Note: the PDK is modified. The flow below ran on IHP SG13G2 with a modified .lib file, in which the cells' delays, pin capacitances and power were randomly rescaled. The results are therefore not those of the original IHP SG13G2. The other PDK files (.lef, .gds, wire RC) are unchanged.

File: config.mk
export PLATFORM = ihp-sg13g2
export DESIGN_NAME = crossing_input
export DESIGN_NICKNAME = d
export VERILOG_FILES = /design/src/rtl/crossing_pkg.sv /design/src/rtl/crossing_input_debounce_bit.sv /design/src/rtl/crossing_input.sv
export SDC_FILE = /design/constraint.sdc
export NUM_CORES = 1
export LEC_CHECK = 0
export BUFFER_PORTS_ARGS = -buffer_cell sg13g2_buf_2
export CAP_MARGIN = 5
export CORE_MARGIN = 22
export CORE_UTILIZATION = 48
export CTS_CLUSTER_SIZE = 5
export DETAILED_ROUTE_END_ITERATION = 8
export LIB_FILES = /design/modified/sg13g2_stdcell_typ_1p20V_25C.lib
export PLACE_DENSITY = 0.7
export SLEW_MARGIN = 30
export SYNTH_ARGS = -nofsm -noshare
export SYNTH_HDL_FRONTEND = slang
export SYNTH_SLANG_ARGS = --single-unit
File: constraint.sdc
create_clock -name clk -period 2.38 [get_ports clk]
set_input_delay 0.357 -clock clk [delete_from_list [all_inputs] [get_ports clk]]
set_output_delay 0.357 -clock clk [all_outputs]
set_load 0.005 [all_outputs]
File: src/rtl/crossing_pkg.sv
// Shared types, bit positions and move-legality rule for the crossing input stage.
package crossing_pkg;

  typedef enum logic [1:0] {
    IDLE     = 2'd0,
    COMMIT   = 2'd1,
    ERR      = 2'd2,
    WAIT_REL = 2'd3
  } state_e;

  localparam int FARMER_B  = 3;
  localparam int FOX_B     = 2;
  localparam int CHICKEN_B = 1;
  localparam int SEED_B    = 0;

  // A move is legal when the farmer crosses and carries at most one passenger
  // that started on his bank. Bank safety is judged downstream, not here.
  function automatic logic is_legal_move(input logic [3:0] h, input logic [3:0] c);
    logic [3:0] diff;
    logic       ok;
    int         n_moved;
    diff    = h ^ c;
    ok      = diff[FARMER_B];
    n_moved = 0;
    for (int i = 0; i < FARMER_B; i++) begin
      if (diff[i]) begin
        n_moved++;
        if ((h[i] != h[FARMER_B]) || (c[i] != c[FARMER_B])) ok = 1'b0;
      end
    end
    if (n_moved > 1) ok = 1'b0;
    return ok;
  endfunction

endpackage

File: src/rtl/crossing_input_debounce_bit.sv
// Single-bit synchronizer chain followed by a stability-counter debouncer.
module debounce_bit #(
  parameter int SYNC_STAGES = 2,
  parameter int DB_CYCLES   = 16
) (
  input  logic clk,
  input  logic reset,
  input  logic din,
  output logic dout
);

  localparam int CW = (DB_CYCLES > 2) ? $clog2(DB_CYCLES) : 1;

  logic [SYNC_STAGES-1:0] sync_q, sync_d;
  logic [CW-1:0]          cnt_q, cnt_d;
  logic                   stable_q, stable_d;
  logic                   synced;

  assign synced = sync_q[SYNC_STAGES-1];
  assign dout   = stable_q;

  // Shift the raw input in; count how long the synced value has disagreed.
  always_comb begin
    // NOTE: every comb output gets a default first so no path infers a latch.
    sync_d   = {sync_q[SYNC_STAGES-2:0], din};
    cnt_d    = '0;
    stable_d = stable_q;
    if (synced != stable_q) begin
      if (cnt_q == CW'(DB_CYCLES - 1)) begin
        stable_d = synced;
      end else begin
        cnt_d = cnt_q + 1'b1;
      end
    end
  end

  // Synchronizer, counter and debounced value registers.
  always_ff @(posedge clk or negedge reset) begin
    // NOTE: all state here is plain flops, so each gets an async clear; no memories.
    if (!reset) begin
      sync_q   <= '0;
      cnt_q    <= '0;
      stable_q <= 1'b0;
    end else begin
      // NOTE: non-blocking so every flop samples the pre-edge values.
      sync_q   <= sync_d;
      cnt_q    <= cnt_d;
      stable_q <= stable_d;
    end
  end

endmodule

File: src/rtl/crossing_input.sv
// Input stage for the river-crossing FSM: debounces switches and GO, validates
// each proposed move and presents a held, registered position vector.
module crossing_input
  import crossing_pkg::*;
#(
  parameter int SYNC_STAGES = 2,
  parameter int DB_CYCLES   = 16,
  parameter int CNT_W       = 8
) (
  input  logic             clk,
  input  logic             reset,
  input  logic [3:0]       sw,
  input  logic             btn_go,
  output logic             farmer,
  output logic             fox,
  output logic             chicken,
  output logic             seed,
  output logic             move_valid,
  output logic             move_err,
  output logic [CNT_W-1:0] move_count,
  output logic             busy
);

  logic [3:0]       db_sw;
  logic             db_go;
  logic             go_rise;
  logic             legal;

  state_e           state_q, state_d;
  logic [3:0]       held_q, held_d;
  logic [CNT_W-1:0] count_q, count_d;
  logic             go_prev_q, go_prev_d;

  for (genvar i = 0; i < 4; i++) begin : g_sw_db
    debounce_bit #(.SYNC_STAGES(SYNC_STAGES), .DB_CYCLES(DB_CYCLES)) u_db (
      .clk   (clk),
      .reset (reset),
      .din   (sw[i]),
      .dout  (db_sw[i])
    );
  end

  debounce_bit #(.SYNC_STAGES(SYNC_STAGES), .DB_CYCLES(DB_CYCLES)) u_go_db (
    .clk   (clk),
    .reset (reset),
    .din   (btn_go),
    .dout  (db_go)
  );

  assign go_rise = db_go & ~go_prev_q;
  assign legal   = is_legal_move(held_q, db_sw);

  // State register.
  always_ff @(posedge clk or negedge reset) begin
    if (!reset) state_q <= IDLE;
    else        state_q <= state_d;
  end

  // Next-state logic.
  always_comb begin
    state_d = state_q;
    unique case (state_q)
      IDLE:     if (go_rise) state_d = legal ? COMMIT : ERR;
      COMMIT:   state_d = WAIT_REL;
      ERR:      state_d = WAIT_REL;
      WAIT_REL: if (!db_go) state_d = IDLE;
      default:  state_d = IDLE;
    endcase
  end

  // Output decode: strobes and busy come straight from the state register.
  always_comb begin
    move_valid = (state_q == COMMIT);
    move_err   = (state_q == ERR);
    busy       = (state_q == WAIT_REL);
  end

  // Latch the candidate on the accepting edge so it is visible during COMMIT.
  always_comb begin
    go_prev_d = db_go;
    held_d    = held_q;
    count_d   = count_q;
    if ((state_q == IDLE) && go_rise && legal) begin
      held_d = db_sw;
      if (count_q != {CNT_W{1'b1}}) count_d = count_q + 1'b1;
    end
  end

  // Held vector, saturating move counter and GO edge history.
  always_ff @(posedge clk or negedge reset) begin
    if (!reset) begin
      held_q    <= '0;
      count_q   <= '0;
      go_prev_q <= 1'b0;
    end else begin
      held_q    <= held_d;
      count_q   <= count_d;
      go_prev_q <= go_prev_d;
    end
  end

  assign farmer     = held_q[FARMER_B];
  assign fox        = held_q[FOX_B];
  assign chicken    = held_q[CHICKEN_B];
  assign seed       = held_q[SEED_B];
  assign move_count = count_q;

endmodule

File: ihp-sg13g2_excerpts/config.mk
# Excerpt of ihp-sg13g2/config.mk
# A value set with ?= is a default, which the design's own settings replace.
export DONT_USE_CELLS += \
sg13g2_lgcp_1 \
sg13g2_sighold \
sg13g2_slgcp_1 \
sg13g2_dfrbp_2
export CORE_MARGIN ?= 17.5
export PLACE_DENSITY ?= 0.65
export MIN_ROUTING_LAYER    ?= Metal2
export MAX_ROUTING_LAYER    ?= Metal5
File: ihp-sg13g2_excerpts/tech.lef
# Excerpt of ihp-sg13g2/lef/sg13g2_tech.lef
LAYER Metal1
  TYPE ROUTING ;
  DIRECTION HORIZONTAL ;
  PITCH 0.42 ;
  WIDTH 0.16 ;
END Metal1
LAYER Metal2
  TYPE ROUTING ;
  DIRECTION VERTICAL ;
  PITCH 0.48 ;
  WIDTH 0.20 ;
END Metal2
LAYER Metal3
  TYPE ROUTING ;
  DIRECTION HORIZONTAL ;
  PITCH 0.42 ;
  WIDTH 0.20 ;
END Metal3
LAYER Metal4
  TYPE ROUTING ;
  DIRECTION VERTICAL ;
  PITCH 0.48 ;
  WIDTH 0.20 ;
END Metal4
LAYER Metal5
  TYPE ROUTING ;
  DIRECTION HORIZONTAL ;
  PITCH 0.42 ;
  WIDTH 0.20 ;
END Metal5
# Excerpt of ihp-sg13g2/lef/sg13g2_stdcell.lef
SITE CoreSite
  CLASS CORE ;
  SIZE 0.48 BY 3.78 ;
END CoreSite
File: ihp-sg13g2_excerpts/setRC.tcl
# Excerpt of ihp-sg13g2/setRC.tcl
# Resistance in kohm and capacitance in pF, per um of wire. Final timing uses extracted values instead.
set_layer_rc -layer Metal2 -resistance 2.53519E-03 -capacitance 1.69121E-04
set_layer_rc -layer Metal3 -resistance 1.54329E-03 -capacitance 1.82832E-04
set_layer_rc -layer Metal4 -resistance 6.31424E-04 -capacitance 1.66454E-04
set_layer_rc -layer Metal5 -resistance 6.84051E-04 -capacitance 8.57431E-05
set_wire_rc -signal -resistance 2.07259E-03 -capacitance 1.73072E-04
set_wire_rc -clock -resistance 2.48603E-03 -capacitance 1.44812E-04
File: ihp-sg13g2_excerpts/modified/cells.lib
/* Modified .lib (not the original IHP SG13G2 values) */
/* An excerpt, not the whole library; the values are the modified ones that the flow read. Cells:
   for some kinds of gate, the type with the most total area after synthesis (run 1). It also covers
   part of the worst setup path after layout (run 1). Delay tables are given for some arcs of that
   path, cut to the rows and columns near its slews and loads. Where several tables fit an arc's
   edges, the slowest sets its delay; tables that set no delay on this path are left out. Further
   tables are examples, with their first few index points only. Everything else is left out. */
/* /design/modified/sg13g2_stdcell_typ_1p20V_25C.lib (modified) */
library (sg13g2_stdcell_typ_1p20V_25C) {
  delay_model : table_lookup;
  capacitive_load_unit (1,pf);
  leakage_power_unit : "1pW";
  time_unit : "1ns";
  voltage_unit : "1V";
  input_threshold_pct_fall : 50;
  input_threshold_pct_rise : 50;
  nom_voltage : 1.2;
  output_threshold_pct_fall : 50;
  output_threshold_pct_rise : 50;
  slew_lower_threshold_pct_fall : 20;
  slew_lower_threshold_pct_rise : 20;
  slew_upper_threshold_pct_fall : 80;
  slew_upper_threshold_pct_rise : 80;
  power_lut_template (POWER_7x7ds1) {
    variable_1 : input_transition_time;
    variable_2 : total_output_net_capacitance;
  }
  lu_table_template (TIMING_DELAY_7x7ds1) {
    variable_1 : input_net_transition;
    variable_2 : total_output_net_capacitance;
  }
  power_lut_template (passive_POWER_7x1ds1) {
    variable_1 : input_transition_time;
  }
  cell (sg13g2_a21oi_1) {
    area : 9.072;
    cell_leakage_power : 66.3967;
    pin (Y) {
      direction : "output";
      function : "!((A1*A2)+B1)";
    }
    pin (A1) {
      direction : "input";
      capacitance : 0.00313448;
      rise_capacitance : 0.00310536;
      fall_capacitance : 0.0031636;
    }
    pin (A2) {
      direction : "input";
      capacitance : 0.00317147;
      rise_capacitance : 0.00321965;
      fall_capacitance : 0.00312329;
    }
    pin (B1) {
      direction : "input";
      capacitance : 0.00299342;
      rise_capacitance : 0.00306675;
      fall_capacitance : 0.0029201;
    }
  }
  cell (sg13g2_a221oi_1) {
    area : 14.5152;
    pin (Y) {
      direction : "output";
      function : "!((A1*A2)+(B1*B2)+C1)";
      timing () {
        related_pin : "A2";
        timing_sense : negative_unate;
        timing_type : combinational;
        when : "(A1 * B1 * !B2 * !C1)";
        cell_rise (TIMING_DELAY_7x7ds1) {
          index_1 ("0.0186, 0.0966");
          index_2 ("0.001, 0.0234, 0.039");
          values ( \
            "0.0948968, 0.254623, 0.364407", \
            "0.11911, 0.279842, 0.389792" \
          );
        }
      }
    }
    pin (A1) {
      direction : "input";
      capacitance : 0.00308521;
      rise_capacitance : 0.0030589;
      fall_capacitance : 0.00311152;
    }
    pin (A2) {
      direction : "input";
      capacitance : 0.00312257;
      rise_capacitance : 0.00317279;
      fall_capacitance : 0.00307236;
    }
    pin (B1) {
      direction : "input";
      capacitance : 0.00304151;
      rise_capacitance : 0.00303286;
      fall_capacitance : 0.00305016;
    }
    pin (B2) {
      direction : "input";
      capacitance : 0.00314141;
      rise_capacitance : 0.00320866;
      fall_capacitance : 0.00307418;
    }
    pin (C1) {
      direction : "input";
      capacitance : 0.00297014;
      rise_capacitance : 0.0030507;
      fall_capacitance : 0.00288957;
    }
  }
  cell (sg13g2_and3_2) {
    area : 12.7008;
    cell_leakage_power : 190.591;
    pin (X) {
      direction : "output";
      function : "(A*B*C)";
      timing () {
        related_pin : "A";
        timing_sense : positive_unate;
        timing_type : combinational;
        cell_rise (TIMING_DELAY_7x7ds1) {
          index_1 ("0.0186, 0.0966, 0.174");
          index_2 ("0.001, 0.0468");
          values ( \
            "0.164727, 0.294939", \
            "0.215628, 0.346822", \
            "0.255999, 0.38949" \
          );
        }
      }
    }
    pin (A) {
      direction : "input";
      capacitance : 0.00303981;
      rise_capacitance : 0.00303537;
      fall_capacitance : 0.00304425;
    }
    pin (B) {
      direction : "input";
      capacitance : 0.00300351;
      rise_capacitance : 0.00305929;
      fall_capacitance : 0.00294774;
    }
    pin (C) {
      direction : "input";
      capacitance : 0.00300813;
      rise_capacitance : 0.00307729;
      fall_capacitance : 0.00293897;
    }
  }
  cell (sg13g2_buf_1) {
    area : 7.2576;
    pin (X) {
      direction : "output";
      function : "A";
      timing () {
        related_pin : "A";
        timing_sense : positive_unate;
        timing_type : combinational;
        cell_rise (TIMING_DELAY_7x7ds1) {
          index_1 ("0.0966, 0.174, 0.3294, 0.6408");
          index_2 ("0.001, 0.0234, 0.039");
          values ( \
            "0.0779958, 0.140274, 0.181302", \
            "0.0975607, 0.160532, 0.201482", \
            "0.124934, 0.190542, 0.231415", \
            "0.161733, 0.234068, 0.27459" \
          );
        }
      }
    }
    pin (A) {
      direction : "input";
      capacitance : 0.00217285;
      rise_capacitance : 0.00220102;
      fall_capacitance : 0.00214469;
    }
  }
  cell (sg13g2_buf_8) {
    area : 23.5872;
    cell_leakage_power : 408.687;
    pin (X) {
      direction : "output";
      function : "A";
    }
    pin (A) {
      direction : "input";
      capacitance : 0.00822315;
      rise_capacitance : 0.0083605;
      fall_capacitance : 0.00808581;
    }
  }
  cell (sg13g2_dfrbpq_1) {
    area : 48.9888;
    cell_leakage_power : 357.361;
    pin (Q) {
      direction : "output";
      function : "IQ";
      timing () {
        related_pin : "CLK";
        timing_sense : non_unate;
        timing_type : rising_edge;
        cell_rise (TIMING_DELAY_7x7ds1) {
          index_1 ("0.0186, 0.0966, 0.174");
          index_2 ("0.0234, 0.039, 0.0648");
          values ( \
            "0.192754, 0.230439, 0.292966", \
            "0.225941, 0.263727, 0.325942", \
            "0.248168, 0.285944, 0.34815" \
          );
        }
      }
    }
    pin (CLK) {
      direction : "input";
      capacitance : 0.00332362;
      rise_capacitance : 0.00356322;
      fall_capacitance : 0.00304408;
      internal_power () {
        rise_power (passive_POWER_7x1ds1) {
          index_1 ("0.0186, 0.0966");
          values ( \
            "0.0102735, 0.00991427" \
          );
        }
      }
    }
    pin (D) {
      direction : "input";
      capacitance : 0.00170354;
      rise_capacitance : 0.00169144;
      fall_capacitance : 0.00171566;
    }
    pin (RESET_B) {
      direction : "input";
      capacitance : 0.00610399;
      rise_capacitance : 0.00611591;
      fall_capacitance : 0.00609406;
    }
    ff (IQ,IQN) {
      clear : "RESET_B'";
      clocked_on : "CLK";
      next_state : "D";
    }
  }
  cell (sg13g2_inv_1) {
    area : 5.4432;
    cell_leakage_power : 51.6626;
    pin (Y) {
      direction : "output";
      function : "!(A)";
      timing () {
        related_pin : "A";
        timing_sense : negative_unate;
        timing_type : combinational;
        cell_rise (TIMING_DELAY_7x7ds1) {
          index_1 ("0.0186, 0.0966, 0.174");
          index_2 ("0.001, 0.0234");
          values ( \
            "0.0242663, 0.100178", \
            "0.0470034, 0.150307", \
            "0.058362, 0.190015" \
          );
        }
      }
    }
    pin (A) {
      direction : "input";
      capacitance : 0.00358431;
      rise_capacitance : 0.003649;
      fall_capacitance : 0.00351964;
    }
  }
  cell (sg13g2_mux2_1) {
    area : 18.144;
    cell_leakage_power : 209.388;
    pin (X) {
      direction : "output";
      function : "(!S*A0)+(S*A1)";
      timing () {
        related_pin : "A0";
        timing_sense : positive_unate;
        timing_type : combinational;
        cell_rise (TIMING_DELAY_7x7ds1) {
          index_1 ("0.0186, 0.0966, 0.174");
          index_2 ("0.001, 0.0234, 0.039");
          values ( \
            "0.0816506, 0.154637, 0.200513", \
            "0.118354, 0.191684, 0.23766", \
            "0.14333, 0.217583, 0.263707" \
          );
        }
      }
    }
    pin (A0) {
      direction : "input";
      capacitance : 0.0030308;
      rise_capacitance : 0.00307708;
      fall_capacitance : 0.00298451;
    }
    pin (A1) {
      direction : "input";
      capacitance : 0.00314422;
      rise_capacitance : 0.00319032;
      fall_capacitance : 0.00309813;
    }
    pin (S) {
      direction : "input";
      capacitance : 0.00550484;
      rise_capacitance : 0.00555528;
      fall_capacitance : 0.00545439;
    }
  }
  cell (sg13g2_nand3_1) {
    area : 9.072;
    cell_leakage_power : 102.006;
    pin (Y) {
      direction : "output";
      function : "!(A*B*C)";
    }
    pin (A) {
      direction : "input";
      capacitance : 0.00322534;
      rise_capacitance : 0.00326563;
      fall_capacitance : 0.00318506;
    }
    pin (B) {
      direction : "input";
      capacitance : 0.00337063;
      rise_capacitance : 0.0034887;
      fall_capacitance : 0.00325256;
    }
    pin (C) {
      direction : "input";
      capacitance : 0.00333667;
      rise_capacitance : 0.00347228;
      fall_capacitance : 0.00320106;
    }
  }
  cell (sg13g2_nand4_1) {
    area : 10.8864;
    pin (Y) {
      direction : "output";
      function : "!(A*B*C*D)";
      timing () {
        related_pin : "B";
        timing_sense : negative_unate;
        timing_type : combinational;
        cell_fall (TIMING_DELAY_7x7ds1) {
          index_1 ("0.0186, 0.0966");
          index_2 ("0.001, 0.0234");
          values ( \
            "0.061252, 0.21431", \
            "0.0835099, 0.241853" \
          );
        }
      }
    }
    pin (A) {
      direction : "input";
      capacitance : 0.00321555;
      rise_capacitance : 0.00325077;
      fall_capacitance : 0.00318033;
    }
    pin (B) {
      direction : "input";
      capacitance : 0.00337158;
      rise_capacitance : 0.00347982;
      fall_capacitance : 0.00326333;
    }
    pin (C) {
      direction : "input";
      capacitance : 0.00339256;
      rise_capacitance : 0.00351503;
      fall_capacitance : 0.00327009;
    }
    pin (D) {
      direction : "input";
      capacitance : 0.00335926;
      rise_capacitance : 0.00349582;
      fall_capacitance : 0.00322271;
    }
  }
  cell (sg13g2_nor2_1) {
    area : 7.2576;
    cell_leakage_power : 55.5587;
    pin (Y) {
      direction : "output";
      function : "!(A+B)";
      internal_power () {
        related_pin : "B";
        rise_power (POWER_7x7ds1) {
          index_1 ("0.0186, 0.0966, 0.174");
          index_2 ("0.001, 0.0234");
          values ( \
            "0.00218997, 0.00259958", \
            "0.00210819, 0.00235125", \
            "0.00225926, 0.00232957" \
          );
        }
      }
    }
    pin (A) {
      direction : "input";
      capacitance : 0.00395288;
      rise_capacitance : 0.00391583;
      fall_capacitance : 0.00398993;
    }
    pin (B) {
      direction : "input";
      capacitance : 0.00379478;
      rise_capacitance : 0.0038906;
      fall_capacitance : 0.00369894;
    }
  }
  cell (sg13g2_nor4_1) {
    area : 10.8864;
    pin (Y) {
      direction : "output";
      function : "!(A+B+C+D)";
      timing () {
        related_pin : "D";
        timing_sense : negative_unate;
        timing_type : combinational;
        cell_rise (TIMING_DELAY_7x7ds1) {
          index_1 ("0.0186, 0.0966");
          index_2 ("0.001, 0.0234");
          values ( \
            "0.0898158, 0.429262", \
            "0.120633, 0.461362" \
          );
        }
      }
    }
    pin (A) {
      direction : "input";
      capacitance : 0.00388277;
      rise_capacitance : 0.00383812;
      fall_capacitance : 0.00392742;
    }
    pin (B) {
      direction : "input";
      capacitance : 0.0039039;
      rise_capacitance : 0.00389203;
      fall_capacitance : 0.00391576;
    }
    pin (C) {
      direction : "input";
      capacitance : 0.00386403;
      rise_capacitance : 0.00388202;
      fall_capacitance : 0.00384602;
    }
    pin (D) {
      direction : "input";
      capacitance : 0.00368237;
      rise_capacitance : 0.0038018;
      fall_capacitance : 0.00356295;
    }
  }
  cell (sg13g2_o21ai_1) {
    area : 9.072;
    cell_leakage_power : 157.034;
    pin (Y) {
      direction : "output";
      function : "!((A1+A2)*B1)";
      timing () {
        related_pin : "A1";
        timing_sense : negative_unate;
        timing_type : combinational;
        cell_rise (TIMING_DELAY_7x7ds1) {
          index_1 ("0.0186, 0.0966, 0.174");
          index_2 ("0.001, 0.0234");
          values ( \
            "0.0581521, 0.194555", \
            "0.082953, 0.222748", \
            "0.0990791, 0.246876" \
          );
        }
      }
    }
    pin (A1) {
      direction : "input";
      capacitance : 0.00387728;
      rise_capacitance : 0.00398381;
      fall_capacitance : 0.00377076;
    }
    pin (A2) {
      direction : "input";
      capacitance : 0.00384169;
      rise_capacitance : 0.00405667;
      fall_capacitance : 0.00362671;
    }
    pin (B1) {
      direction : "input";
      capacitance : 0.00369107;
      rise_capacitance : 0.00379456;
      fall_capacitance : 0.00358759;
    }
  }
  cell (sg13g2_or3_1) {
    area : 12.7008;
    cell_leakage_power : 69.4961;
    pin (X) {
      direction : "output";
      function : "(A+B+C)";
      timing () {
        related_pin : "A";
        timing_sense : positive_unate;
        timing_type : combinational;
        cell_rise (TIMING_DELAY_7x7ds1) {
          index_1 ("0.0186, 0.0966, 0.174");
          index_2 ("0.001, 0.0234");
          values ( \
            "0.0948979, 0.19433", \
            "0.155, 0.255011", \
            "0.195861, 0.297478" \
          );
        }
      }
    }
    pin (A) {
      direction : "input";
      capacitance : 0.00290554;
      rise_capacitance : 0.00291739;
      fall_capacitance : 0.0028937;
    }
    pin (B) {
      direction : "input";
      capacitance : 0.00283095;
      rise_capacitance : 0.00287211;
      fall_capacitance : 0.00278979;
    }
    pin (C) {
      direction : "input";
      capacitance : 0.00269145;
      rise_capacitance : 0.00279932;
      fall_capacitance : 0.00258359;
    }
  }
  cell (sg13g2_xnor2_1) {
    area : 14.5152;
    cell_leakage_power : 138.285;
    pin (Y) {
      direction : "output";
      function : "!(A^B)";
      timing () {
        related_pin : "B";
        timing_sense : positive_unate;
        timing_type : combinational;
        when : "A";
        cell_fall (TIMING_DELAY_7x7ds1) {
          index_1 ("0.0186, 0.0966, 0.174");
          index_2 ("0.001, 0.0234, 0.039");
          values ( \
            "0.0755369, 0.17135, 0.238153", \
            "0.109156, 0.207502, 0.274536", \
            "0.130985, 0.230546, 0.297557" \
          );
        }
      }
      internal_power () {
        related_pin : "B";
        rise_power (POWER_7x7ds1) {
          index_1 ("0.0186, 0.0966");
          index_2 ("0.001, 0.0234");
          values ( \
            "0.00771602, 0.00768395", \
            "0.00738895, 0.00754187" \
          );
        }
      }
    }
    pin (A) {
      direction : "input";
      capacitance : 0.0059591;
      rise_capacitance : 0.00599428;
      fall_capacitance : 0.00592392;
    }
    pin (B) {
      direction : "input";
      capacitance : 0.00539361;
      rise_capacitance : 0.00541619;
      fall_capacitance : 0.00537103;
    }
  }
}
Results with the modified .lib:
* Cells and area after synthesis (run 1), for the excerpt's cell types
** Instances and area
- dfrbpq_1 :: number 50, total area 2449.4 um^2
- xnor2_1 :: number 18, total area 261.3 um^2
- nor2_1 :: number 21, total area 152.4 um^2
- mux2_1 :: number 8, total area 145.2 um^2
- nand3_1 :: number 9, total area 81.6 um^2
- nand4_1 :: number 7, total area 76.2 um^2
- buf_8 :: number 2, total area 47.2 um^2
- a21oi_1 :: number 4, total area 36.3 um^2
- nor4_1 :: number 3, total area 32.7 um^2
- inv_1 :: number 5, total area 27.2 um^2
- and3_2 :: number 2, total area 25.4 um^2
- o21ai_1 :: number 2, total area 18.1 um^2
- a221oi_1 :: number 1, total area 14.5 um^2
- or3_1 :: number 1, total area 12.7 um^2
- other types (12) :: number 41, total area 429.9 um^2
- all cells :: number 174, total area 3810.2 um^2

* Worst setup path after layout (run 1), arc by arc
Loads are pin plus wire capacitance. Wire resistance can move a delay away from a plain table lookup.
** Start of the path
- Kind :: reg2reg
- Launch clock arrival :: 0.2156 ns
** Arc by arc
- dfrbpq_1 :: arc CLK->Q, edge in and out rise->rise, wire delay to the input 0.0000 ns, slew at the input 0.0477 ns, load capacitance 0.0365 pF, arc delay 0.2364 ns
- nor2b_1 :: arc A->Y, edge in and out rise->fall, wire delay to the input 0.0006 ns, slew at the input 0.1331 ns, load capacitance 0.0147 pF, arc delay 0.1281 ns
- nor4_1 :: arc D->Y, edge in and out fall->rise, wire delay to the input 0.0002 ns, slew at the input 0.0946 ns, load capacitance 0.0053 pF, arc delay 0.1854 ns
- nor3_1 :: arc A->Y, edge in and out rise->fall, wire delay to the input 0.0000 ns, slew at the input 0.1924 ns, load capacitance 0.0083 pF, arc delay 0.1374 ns
- a221oi_1 :: arc A2->Y, edge in and out fall->rise, wire delay to the input 0.0001 ns, slew at the input 0.0895 ns, load capacitance 0.0362 pF, arc delay 0.3671 ns
- buf_1 :: arc A->X, edge in and out rise->rise, wire delay to the input 0.0004 ns, slew at the input 0.3992 ns, load capacitance 0.0276 pF, arc delay 0.2110 ns
- buf_1 :: arc A->X, edge in and out rise->rise, wire delay to the input 0.0002 ns, slew at the input 0.1133 ns, load capacitance 0.0143 pF, arc delay 0.1193 ns
- nand4_1 :: arc B->Y, edge in and out rise->fall, wire delay to the input 0.0001 ns, slew at the input 0.0638 ns, load capacitance 0.0075 pF, arc delay 0.1194 ns
- xnor2_1 :: arc B->Y, edge in and out fall->fall, wire delay to the input 0.0001 ns, slew at the input 0.1032 ns, load capacitance 0.0020 pF, arc delay 0.1152 ns
** At the end point
- Arrival :: 1.8364 ns
- Data required time :: 2.4969 ns
- Path slack :: 0.6605 ns

Results with the modified .lib:
==> impl_metrics.tcl, run 1 <==
set metrics [dict create \
    die_w_um 133 \
    slew_headroom_pct 84.1 \
    fin_util_pct 54.3 \
    seqPwrFrac_pct 74.7 \
    cts_buffers 9 \
    drc 0 \
    grt_max_degree 9 \
    dp_hpwl_mm 4.16 \
    crit_path_max_fanout 7 \
    cts_setup_buffers 0 \
    fin_crit_sh_pct 72.2 \
    row_count 23 \
    rsz0062_at_grt "false" \
    cp-start-kind "flop" \
    post-route-min-period_ns 1.72 \
    gp_congestion 0.497 \
    drtPass1Iterations 7 \
    io-pin-count 22 \
    path_class "flop to flop" \
    cts_resized 0 \
    arrival_ns 1.84 \
    vias 1357 \
    pre_cts_slack_ns 0.693 \
    power_leakage_nw 189 \
    cp_cell_sequence "nor2b_1 -> nor4_1 -> nor3_1 -> a221oi_1 -> buf_1 -> buf_1 -> nand4_1 -> xnor2_1" \
    dpl.cell_count 203 \
    drv_fanout 0 \
    cpPeakStageDelay_ns 0.37 \
    r2r_slack_ns 0.66 \
    drt.antenna.violating_nets 0 \
    cts.hold.buffers_added 0 \
    place_area_sq_um 4030 \
    clkTransAtPathRegs_ns 0.05 \
    clk_latency_ns 0.22 \
    postSynthCellCount 174 \
    diodes 0 \
    final_cell_mix "50 x dfrbpq_1, 21 x nor2_1, 21 x buf_2, 18 x xnor2_1" \
    reg2reg_depth 8 \
    area_growth_pct 9.95 \
    tightest_slew_ns 0.399 \
    slew_violations 0 \
    p_switching_uw 282 \
    crit_path_frequent_cell "buf_1" \
    synth_warnings 1 \
    syn-num-nets 181 \
    synth.distinct_cells 26 \
    drive_above_1_share_pct 15.1 \
    final_common_cell "dfrbpq_1" \
    cp_slowest_cell "a221oi_1" \
    synth_seq_area_share_pct 64.3 \
    wirelength_mm 5.58 \
    nFillCells 395 \
    clock_path_buffers 2 \
    cpLargestDelayFamily "simple AND/OR/NAND/NOR gates" \
    final_area_sq_um 4190 \
    cap_violations 0 \
    cts_root_buf "buf_4" \
    viasPerCell 6.22 \
    htreeDepth 3 \
    status "finished, final reports clean" \
    grt_overflow 0 \
    initial_core_util_pct 49.4 \
    p_sw_share_pct 18.6 \
    grt_pass1_wl_mm 8.86 \
    crit_required_ns 2.50 \
    portBuffers 21 \
    cp_num_buf_inv 2 \
    end_kind "flop" \
    grt_usage_pct 4.59 \
    seq_area_sq_um 2450 \
    finalSetupViolCount 0 \
    power_density_nw_per_um2 362 \
    hold_violations 0 \
    avgSynthCellArea_sq_um 21.9 \
    hold_class "flop to flop" \
    combPwrFrac_pct 5.8 \
    antenna_found_initial 0 \
    p_int_mw 1.23 \
    post_layout_nonfiller_instances 218 \
    clkPwrFrac_pct 19.4 \
    multi_input_area_sq_um 1290 \
    skew_ns 0.00341 \
    drt_iter0_drc 71 \
    synth_area_sq_um 3810 \
    peakVddDrop_mv 3.78 \
    nNetsFinal 221 \
    core_area_sq_um 7720 \
    synth_seq_cells 50 \
    die_area_sq_um 17700 \
    grt_pass1_vias 1360 \
    crit_cells 8 \
    die_y_um 133 \
    max_freq_ghz 0.582 \
    min_path_cells 0 \
    clock-sinks 50 \
    cts_tree "done" \
    tns_ns 0 \
    worst_slack_ns 0.660 \
    taps 0 \
    wl_per_cell_um 25.6 \
]
[path summary, 6_finish.rpt]
kind | startpoint | to
min in group asynchronous | reset | u_go_db.sync_q[0]
max in group asynchronous | reset | g_sw_db[0].u_db.cnt_q[3]
worst min-delay path | g_sw_db[3].u_db.sync_q[0] | g_sw_db[3].u_db.sync_q[1]
worst max register to register | g_sw_db[2].u_db.dout | move_count[5]
worst max-delay path | g_sw_db[2].u_db.dout | move_count[5]
worst min register to register | g_sw_db[3].u_db.sync_q[0] | g_sw_db[3].u_db.sync_q[1]
[per-layer routing]
layer,up-vias,track usage [%],wire [um],part of all wire (%)
Metal5,-,0,0,0
Metal2,605,12.8,3270,59
Metal1,719,-,-,-
Metal4,0,0,191,3.4
Metal3,33,6.35,2110,38
[power groups by stage]
| stage | logic [mW] | registers, mW | clock network [mW] |
|---|---|---|---|
| 2_1_floorplan | 0.0483 | 1.14 | 0 |
| 3_3_place_gp | 0.0821 | 1.14 | 0 |
| 3_5_place_dp | 0.0898 | 1.15 | 0 |
| 4_1_cts | 0.0905 | 1.13 | 0.306 |
| 5_1_grt | 0.0981 | 1.13 | 0.331 |
| 6_report | 0.0885 | 1.13 | 0.295 |
[registers in the layout, indices dropped and copies added (netlist names), 2 cells and up]
name and cells:
g_sw_db.u_db.cnt_q 16, g_sw_db.u_db.sync_q 8, move_count 8, g_sw_db.u_db.dout 4, held_q 4, u_go_db.cnt_q 4, state_q 2, u_go_db.sync_q 2
[per-stage QoR]
stage                     power (mW)  hold WS [ns]
final                           1.52         0.172
after global routing            1.56         0.179
after CTS                       1.53         0.176
after detailed placement        1.24         0.162
after global placement          1.22         0.161
after floorplan                 1.19         0.160
[area by class of cell]
| cell class | instances | share of cell area, % |
|---|---|---|
| repair buffers | 31 | 6.28 |
| multi-input cells | 117 | 30.7 |
| flip-flops and latches | 50 | 58.5 |
| clock buffers | 9 | 3.12 |
| clock inverters | 6 | 0.780 |
| inverters | 5 | 0.650 |
[cell families (layout without fill, tap and decap cells)]
family,count (synthesis),count (layout),share of synthesized area (%)
compound gates,11,11,3.05
xor+xnor,28,28,10.7
buf+inv,7,51,1.95
flops,50,50,64.3
mux,8,8,3.81
simple gates,70,70,16.2
[synthesized netlist by cell type (all sizes together)]
cell type  instances  share of area [%]
a21o               2               0.67
a21oi              4               0.95
a221oi             1               0.38
a22oi              2               0.57
and2               2               0.48
and3               3                1.0
and4               1               0.38
buf                2                1.2
dfrbpq            50                 64
inv                5               0.71
mux2               8                3.8
nand2             11                2.1
nand2b             2               0.48
nand3              9                2.1
nand4              7                2.0
nor2              21                4.0
nor2b              5                1.3
nor3               4               0.95
nor4               3               0.86
o21ai              2               0.48
or2                1               0.24
or3                1               0.33
xnor2             18                6.9
xor2              10                3.8
No activity file was read; power rests on OpenSTA's default activity.
==> run 2: changes to the inputs <==
--- a/config.mk
+++ b/config.mk
@@ -12,7 +12,7 @@
 export CTS_CLUSTER_SIZE = 5
 export DETAILED_ROUTE_END_ITERATION = 8
 export LIB_FILES = /design/modified/sg13g2_stdcell_typ_1p20V_25C.lib
-export PLACE_DENSITY = 0.7
+export PLACE_DENSITY = 0.72
 export SLEW_MARGIN = 30
 export SYNTH_ARGS = -nofsm -noshare
 export SYNTH_HDL_FRONTEND = slang
==> constraint.sdc (replaced) <==
create_clock -name clk -period 1.5 [get_ports clk]
set_input_delay 0.225 -clock clk [delete_from_list [all_inputs] [get_ports clk]]
set_output_delay 0.225 -clock clk [all_outputs]
set_load 0.005 [all_outputs]
Results with the modified .lib:
==> run 2 against run 1 <==
  * Critical endpoint is now move_count[0]
  * Die area stayed put
  * Power is 58% higher
  * Largest power group unchanged
  * Utilization is 0.89 points higher
  * Critical path depth stayed put
  * Global-route usage is 0.37 points lower
  * Clock skew hardly changed
  * Cell area is 1.6% higher
  * Critical path type unchanged
  * Largest cell class unchanged
  * Via count is 3.5% lower
  * Count of clock-buffer cells in the layout stayed put
==> impl_metrics.tcl, run 2 (synthesis results as in run 1) <==
set metrics [dict create \
    drive_above_1_share_pct 17.0 \
    crit_required_ns 1.61 \
    cp_cell_sequence "nor2b_1 -> or3_1 -> a21o_1 -> a221oi_1 -> buf_2 -> buf_1 -> nand2_1 -> xnor2_1" \
    clk_latency_ns 0.21 \
    tightest_slew_ns 0.246 \
    vias 1309 \
    viasPerCell 5.87 \
    diodes 0 \
    die_y_um 133 \
    finalSetupViolCount 0 \
    gp_congestion 0.490 \
    nNetsFinal 226 \
    drc 0 \
    wirelength_mm 5.02 \
    io-pin-count 22 \
    arrival_ns 1.48 \
    seqPwrFrac_pct 75.0 \
    drt_iter0_drc 33 \
    portBuffers 21 \
    cp-start-kind "flop" \
    nFillCells 412 \
    pre_cts_slack_ns 0.0863 \
    clock_path_buffers 2 \
    p_sw_share_pct 18.3 \
    clkPwrFrac_pct 19.4 \
    min_from "sw[2]" \
    initial_core_util_pct 49.4 \
    grt_pass1_wl_mm 8.19 \
    p_switching_uw 438 \
    core_area_sq_um 7720 \
    critPathLaunch "g_sw_db[2].u_db.dout" \
    hold_violations 0 \
    grt_usage_pct 4.23 \
    cts_tree "done" \
    cp_slowest_cell "dfrbpq_1" \
    drtPass1Iterations 4 \
    cts.hold.buffers_added 0 \
    die_w_um 133 \
    clock-sinks 50 \
    tns_ns 0 \
    wl_per_cell_um 22.5 \
    final_common_cell "dfrbpq_1" \
    clkTransAtPathRegs_ns 0.05 \
    hold_class "input port to flop" \
    slew_violations 0 \
    drt.antenna.violating_nets 0 \
    area_growth_pct 11.8 \
    drv_fanout 0 \
    dp_hpwl_mm 3.65 \
    power_density_nw_per_um2 562 \
    skew_ns 0.00353 \
    status "finished, final reports clean" \
    worst_slack_ns 0.126 \
    worstReg2RegStart "g_sw_db[2].u_db.dout" \
    peakVddDrop_mv 5.81 \
    cap_violations 0 \
    antenna_found_initial 0 \
    fin_crit_sh_pct 91.6 \
    final_cell_mix "50 x dfrbpq_1, 22 x buf_2, 21 x nor2_1, 18 x xnor2_1, 14 x buf_1" \
    crit_path_max_fanout 7 \
    row_count 23 \
    p_int_mw 1.96 \
    top_register "g_sw_db.u_db.cnt_q" \
    post-route-min-period_ns 1.37 \
    power_leakage_nw 184 \
    cp_num_buf_inv 2 \
    cpLargestDelayFamily "simple AND/OR/NAND/NOR gates" \
    grt_overflow 0 \
    taps 0 \
    cts_buffers 9 \
    combPwrFrac_pct 5.6 \
    grt_pass1_vias 1400 \
    path_class "flop to flop" \
    cpPeakStageDelay_ns 0.22 \
    max_freq_ghz 0.728 \
    rsz0062_at_grt "false" \
    end_kind "flop" \
    grt_max_degree 9 \
    largest_reg_flops 16 \
    htreeDepth 3 \
    cts_root_buf "buf_4" \
    die_area_sq_um 17700 \
    slew_headroom_pct 90.2 \
]
run 2: cell count changes in the layout (fill, tap and decap cells not counted), sizes merged:
cell  delta
buf      +5
run 2: power groups by stage:
stage	logic, mW	registers (mW)	clock network [mW]
3_5_place_dp	0.134	1.82	0
2_1_floorplan	0.0767	1.81	0
4_1_cts	0.135	1.79	0.483
3_3_place_gp	0.132	1.81	0
6_report	0.134	1.80	0.465
5_1_grt	0.149	1.80	0.529
run 2: worst reg2reg max path, delay by kind of cell (launching register included):
kind	cells	stage delay, ns
buffers and inverters	2	0.25
and+or+nand+nor	3	0.43
AOI/OAI and AO/OA	2	0.28
DFF	1	0.22
xor gates and xnor gates	1	0.09
run 2: worst paths after layout:
check,end,slack (ns),depth (start not counted)
worst min-delay path,g_sw_db[2].u_db.sync_q[0],0.09,1
min in group asynchronous,g_sw_db[3].u_db.cnt_q[3],0.22,1
worst max-delay path,move_count[0],0.13,8
worst max register to register,move_count[0],0.13,8
worst min register to register,g_sw_db[3].u_db.sync_q[1],0.17,0
max in group asynchronous,held_q[1],0.85,3
run 2: timing repair:
action | in CTS | in global routing
setup endpoints to repair | 0 | 10
gates resized for setup | 0 | 4
setup buffers | 0 | 3
hold endpoints to repair | 0 | 0
run 2: routing by layer:
| metal | share of wire, % | up-vias | wire length (um) | global-route usage, % |
|---|---|---|---|---|
| Metal5 | 0 | - | 0 | 0 |
| Metal4 | 0.76 | 0 | 38 | 0 |
| Metal3 | 44 | 6 | 2190 | 6.79 |
| Metal2 | 56 | 575 | 2790 | 10.6 |
| Metal1 | - | 728 | - | - |
run 2: area by class of cell:
class                   count  area, sq um  share of cell area [%]
clock inverters             6         32.7                   0.767
repair buffers             36          301                    7.07
multi-input cells         117         1320                    30.9
flip-flops and latches     50         2450                    57.5
inverters                   5         27.2                   0.639
clock buffers               9          131                    3.07
run 2: through the flow:
| step | area [sq um] | cells | util, % | hold slack, ns | power [mW] |
|---|---|---|---|---|---|
| 2_1_floorplan | 3810 | 174 | - | 0.160 | 1.88 |
| 3_3_place_gp | 4040 | 205 | 52.4 | 0.160 | 1.95 |
| 3_5_place_dp | 4040 | 205 | 52.4 | 0.160 | 1.95 |
| 4_1_cts | 4210 | 220 | 54.5 | 0.0736 | 2.41 |
| 5_1_grt | 4260 | 223 | 55.2 | 0.0537 | 2.48 |
| 6_report | 4260 | 223 | 55.2 | 0.0861 | 2.39 |
==> run 3: changes to the inputs <==
==> constraint.sdc (replaced) <==
create_clock -name clk -period 1.5 [get_ports clk]
set_input_delay 0.15 -clock clk [delete_from_list [all_inputs] [get_ports clk]]
set_output_delay 0.15 -clock clk [all_outputs]
set_load 0.01 [all_outputs]
Results with the modified .lib:
==> run 3 against run 2 <==
  * Clock skew about the same
  * Wire length up 0.68%
  * Worst hold slack better by 0.056 ns
  * Critical endpoint unchanged
  * Cell count up 2.2%
  * Cell area up 1.9%
  * Die area unchanged
==> impl_metrics.tcl, run 3 (synthesis results as in run 1) <==
set metrics [dict create \
    status "finished, final reports clean" \
    drt.antenna.violating_nets 0 \
    diodes 0 \
    drc 0 \
    wl_per_cell_um 22.2 \
    vias 1319 \
    dpl.cell_count 205 \
    nNetsFinal 231 \
    path_class "flop to flop" \
    worst_slack_ns 0.125 \
    power_density_nw_per_um2 554 \
    antenna_found_initial 0 \
    max_freq_ghz 0.727 \
    r2r_slack_ns 0.13 \
    end_kind "flop" \
    wl_metal2_mm 2.85 \
    skew_ns 0.00364 \
    post_layout_nonfiller_instances 228 \
    final_cell_mix "50 x dfrbpq_1, 22 x buf_2, 21 x nor2_1, 18 x xnor2_1, 14 x buf_1" \
    combPwrFrac_pct 6.1 \
    viasPerCell 5.79 \
    p_switching_uw 445 \
    grt_usage_pct 4.24 \
    grt_overflow 0 \
    row_count 23 \
    clock_path_buffers 2 \
    reg2reg_depth 8 \
    wirelength_mm 5.05 \
    tns_ns 0 \
    top_register "g_sw_db.u_db.cnt_q" \
    io-pin-count 22 \
    htreeDepth 3 \
    rsz0062_at_grt "false" \
    hold_class "input port to asynchronous set/reset pin" \
    fin_util_pct 56.2 \
    hold_violations 0 \
    clkPwrFrac_pct 19.3 \
    cts_buffers 9 \
    drt_iter0_drc 31 \
    pre_cts_slack_ns 0.0863 \
    drtPass1Iterations 4 \
    slew_headroom_pct 90.2 \
    die_w_um 133 \
    drv_fanout 0 \
    wl_metal4_um 38 \
    crit_required_ns 1.61 \
    gp_congestion 0.490 \
    clkTransAtPathRegs_ns 0.05 \
    critPathLaunch "g_sw_db[2].u_db.dout" \
    fin_crit_sh_pct 91.6 \
    route.metal3.wl_mm 2.17 \
    core_area_sq_um 7720 \
    tightest_slew_ns 0.245 \
    slew_violations 0 \
    initial_core_util_pct 49.4 \
    seqPwrFrac_pct 74.6 \
    cts_root_buf "buf_4" \
    timing.rr.end "move_count[0]" \
    arrival_ns 1.49 \
    die_area_sq_um 17700 \
    finalSetupViolCount 0 \
    cp-start-kind "flop" \
    grt_pass1_wl_mm 8.22 \
    crit_path_max_fanout 7 \
    drive_above_1_share_pct 16.7 \
    grt_max_degree 9 \
    multi_input_area_sq_um 1320 \
    final_common_cell "dfrbpq_1" \
    power_leakage_nw 181 \
    nFillCells 406 \
    peakVddDrop_mv 5.24 \
    p_int_mw 1.96 \
    portBuffers 21 \
    clk_latency_ns 0.21 \
    holdWs_ns 0.143 \
    grt_pass1_vias 1406 \
    dp_hpwl_mm 3.65 \
    clock-sinks 50 \
    cap_violations 0 \
    largest_reg_flops 16 \
    area_growth_pct 13.9 \
    die_y_um 133 \
    seq_area_sq_um 2450 \
    p_sw_share_pct 18.5 \
    taps 0 \
    post-route-min-period_ns 1.37 \
    cts_tree "done" \
    worstReg2RegStart "g_sw_db[2].u_db.dout" \
]
==> run 3: layout make-up <==
type                    instances  share of cell area (%)
multi-input cells             117                    30.4
inverters                       5                   0.627
flip-flops and latches         50                    56.4
repair buffers                 41                    8.82
clock buffers                   9                    3.01
clock inverters                 6                   0.753
==> run 3: critical path, stage by stage (launching register included) <==
cell	delay [ns]
dfrbpq_1	0.22
nor2b_1	0.15
or3_1	0.21
a21o_1	0.10
a221oi_1	0.18
buf_2	0.15
buf_1	0.10
nand2_1	0.06
xnor2_1	0.09
==> run 3: how the worst max path moves through the flow <==
stage	to	slack, ns	cells after the start
finish	move_count[0]	0.13	8
global route	move_count[0]	0.03	8
CTS	move_count[4]	0.06	6
detailed placement	move_count[4]	0.09	6
global placement	move_count[4]	0.12	6
floorplan	move_count[4]	0.19	6
==> run 3: power by group through the flow <==
| stage | Combinational [mW] | Clock (mW) | Sequential, mW |
|---|---|---|---|
| floorplan | 0.0839 | 0 | 1.81 |
| global placement | 0.139 | 0 | 1.81 |
| detailed placement | 0.141 | 0 | 1.82 |
| CTS | 0.143 | 0.483 | 1.79 |
| global route | 0.162 | 0.529 | 1.80 |
| finish | 0.147 | 0.464 | 1.80 |
==> run 3: through the flow <==
stage / instance area (sq um) / total power, mW
4_1_cts: 4220 / 2.42
3_5_place_dp: 4040 / 1.96
6_report: 4340 / 2.41
2_1_floorplan: 3810 / 1.89
5_1_grt: 4340 / 2.49
3_3_place_gp: 4040 / 1.95
==> run 3: metal layers <==
layer,part of all wire (%),up-vias,track usage [%]
Metal4,0.75,0,0
Metal2,56,575,10.6
Metal5,0,-,0
Metal1,-,738,-
Metal3,43,6,6.79
==> run 3: repair_timing <==
item | 4_1_cts | 5_1_grt
endpoints found under the hold margin | 1 | 4
setup endpoints to repair | 0 | 10
gates resized for setup | 0 | 4
setup buffers | 0 | 3
hold buffers | 1 | 4
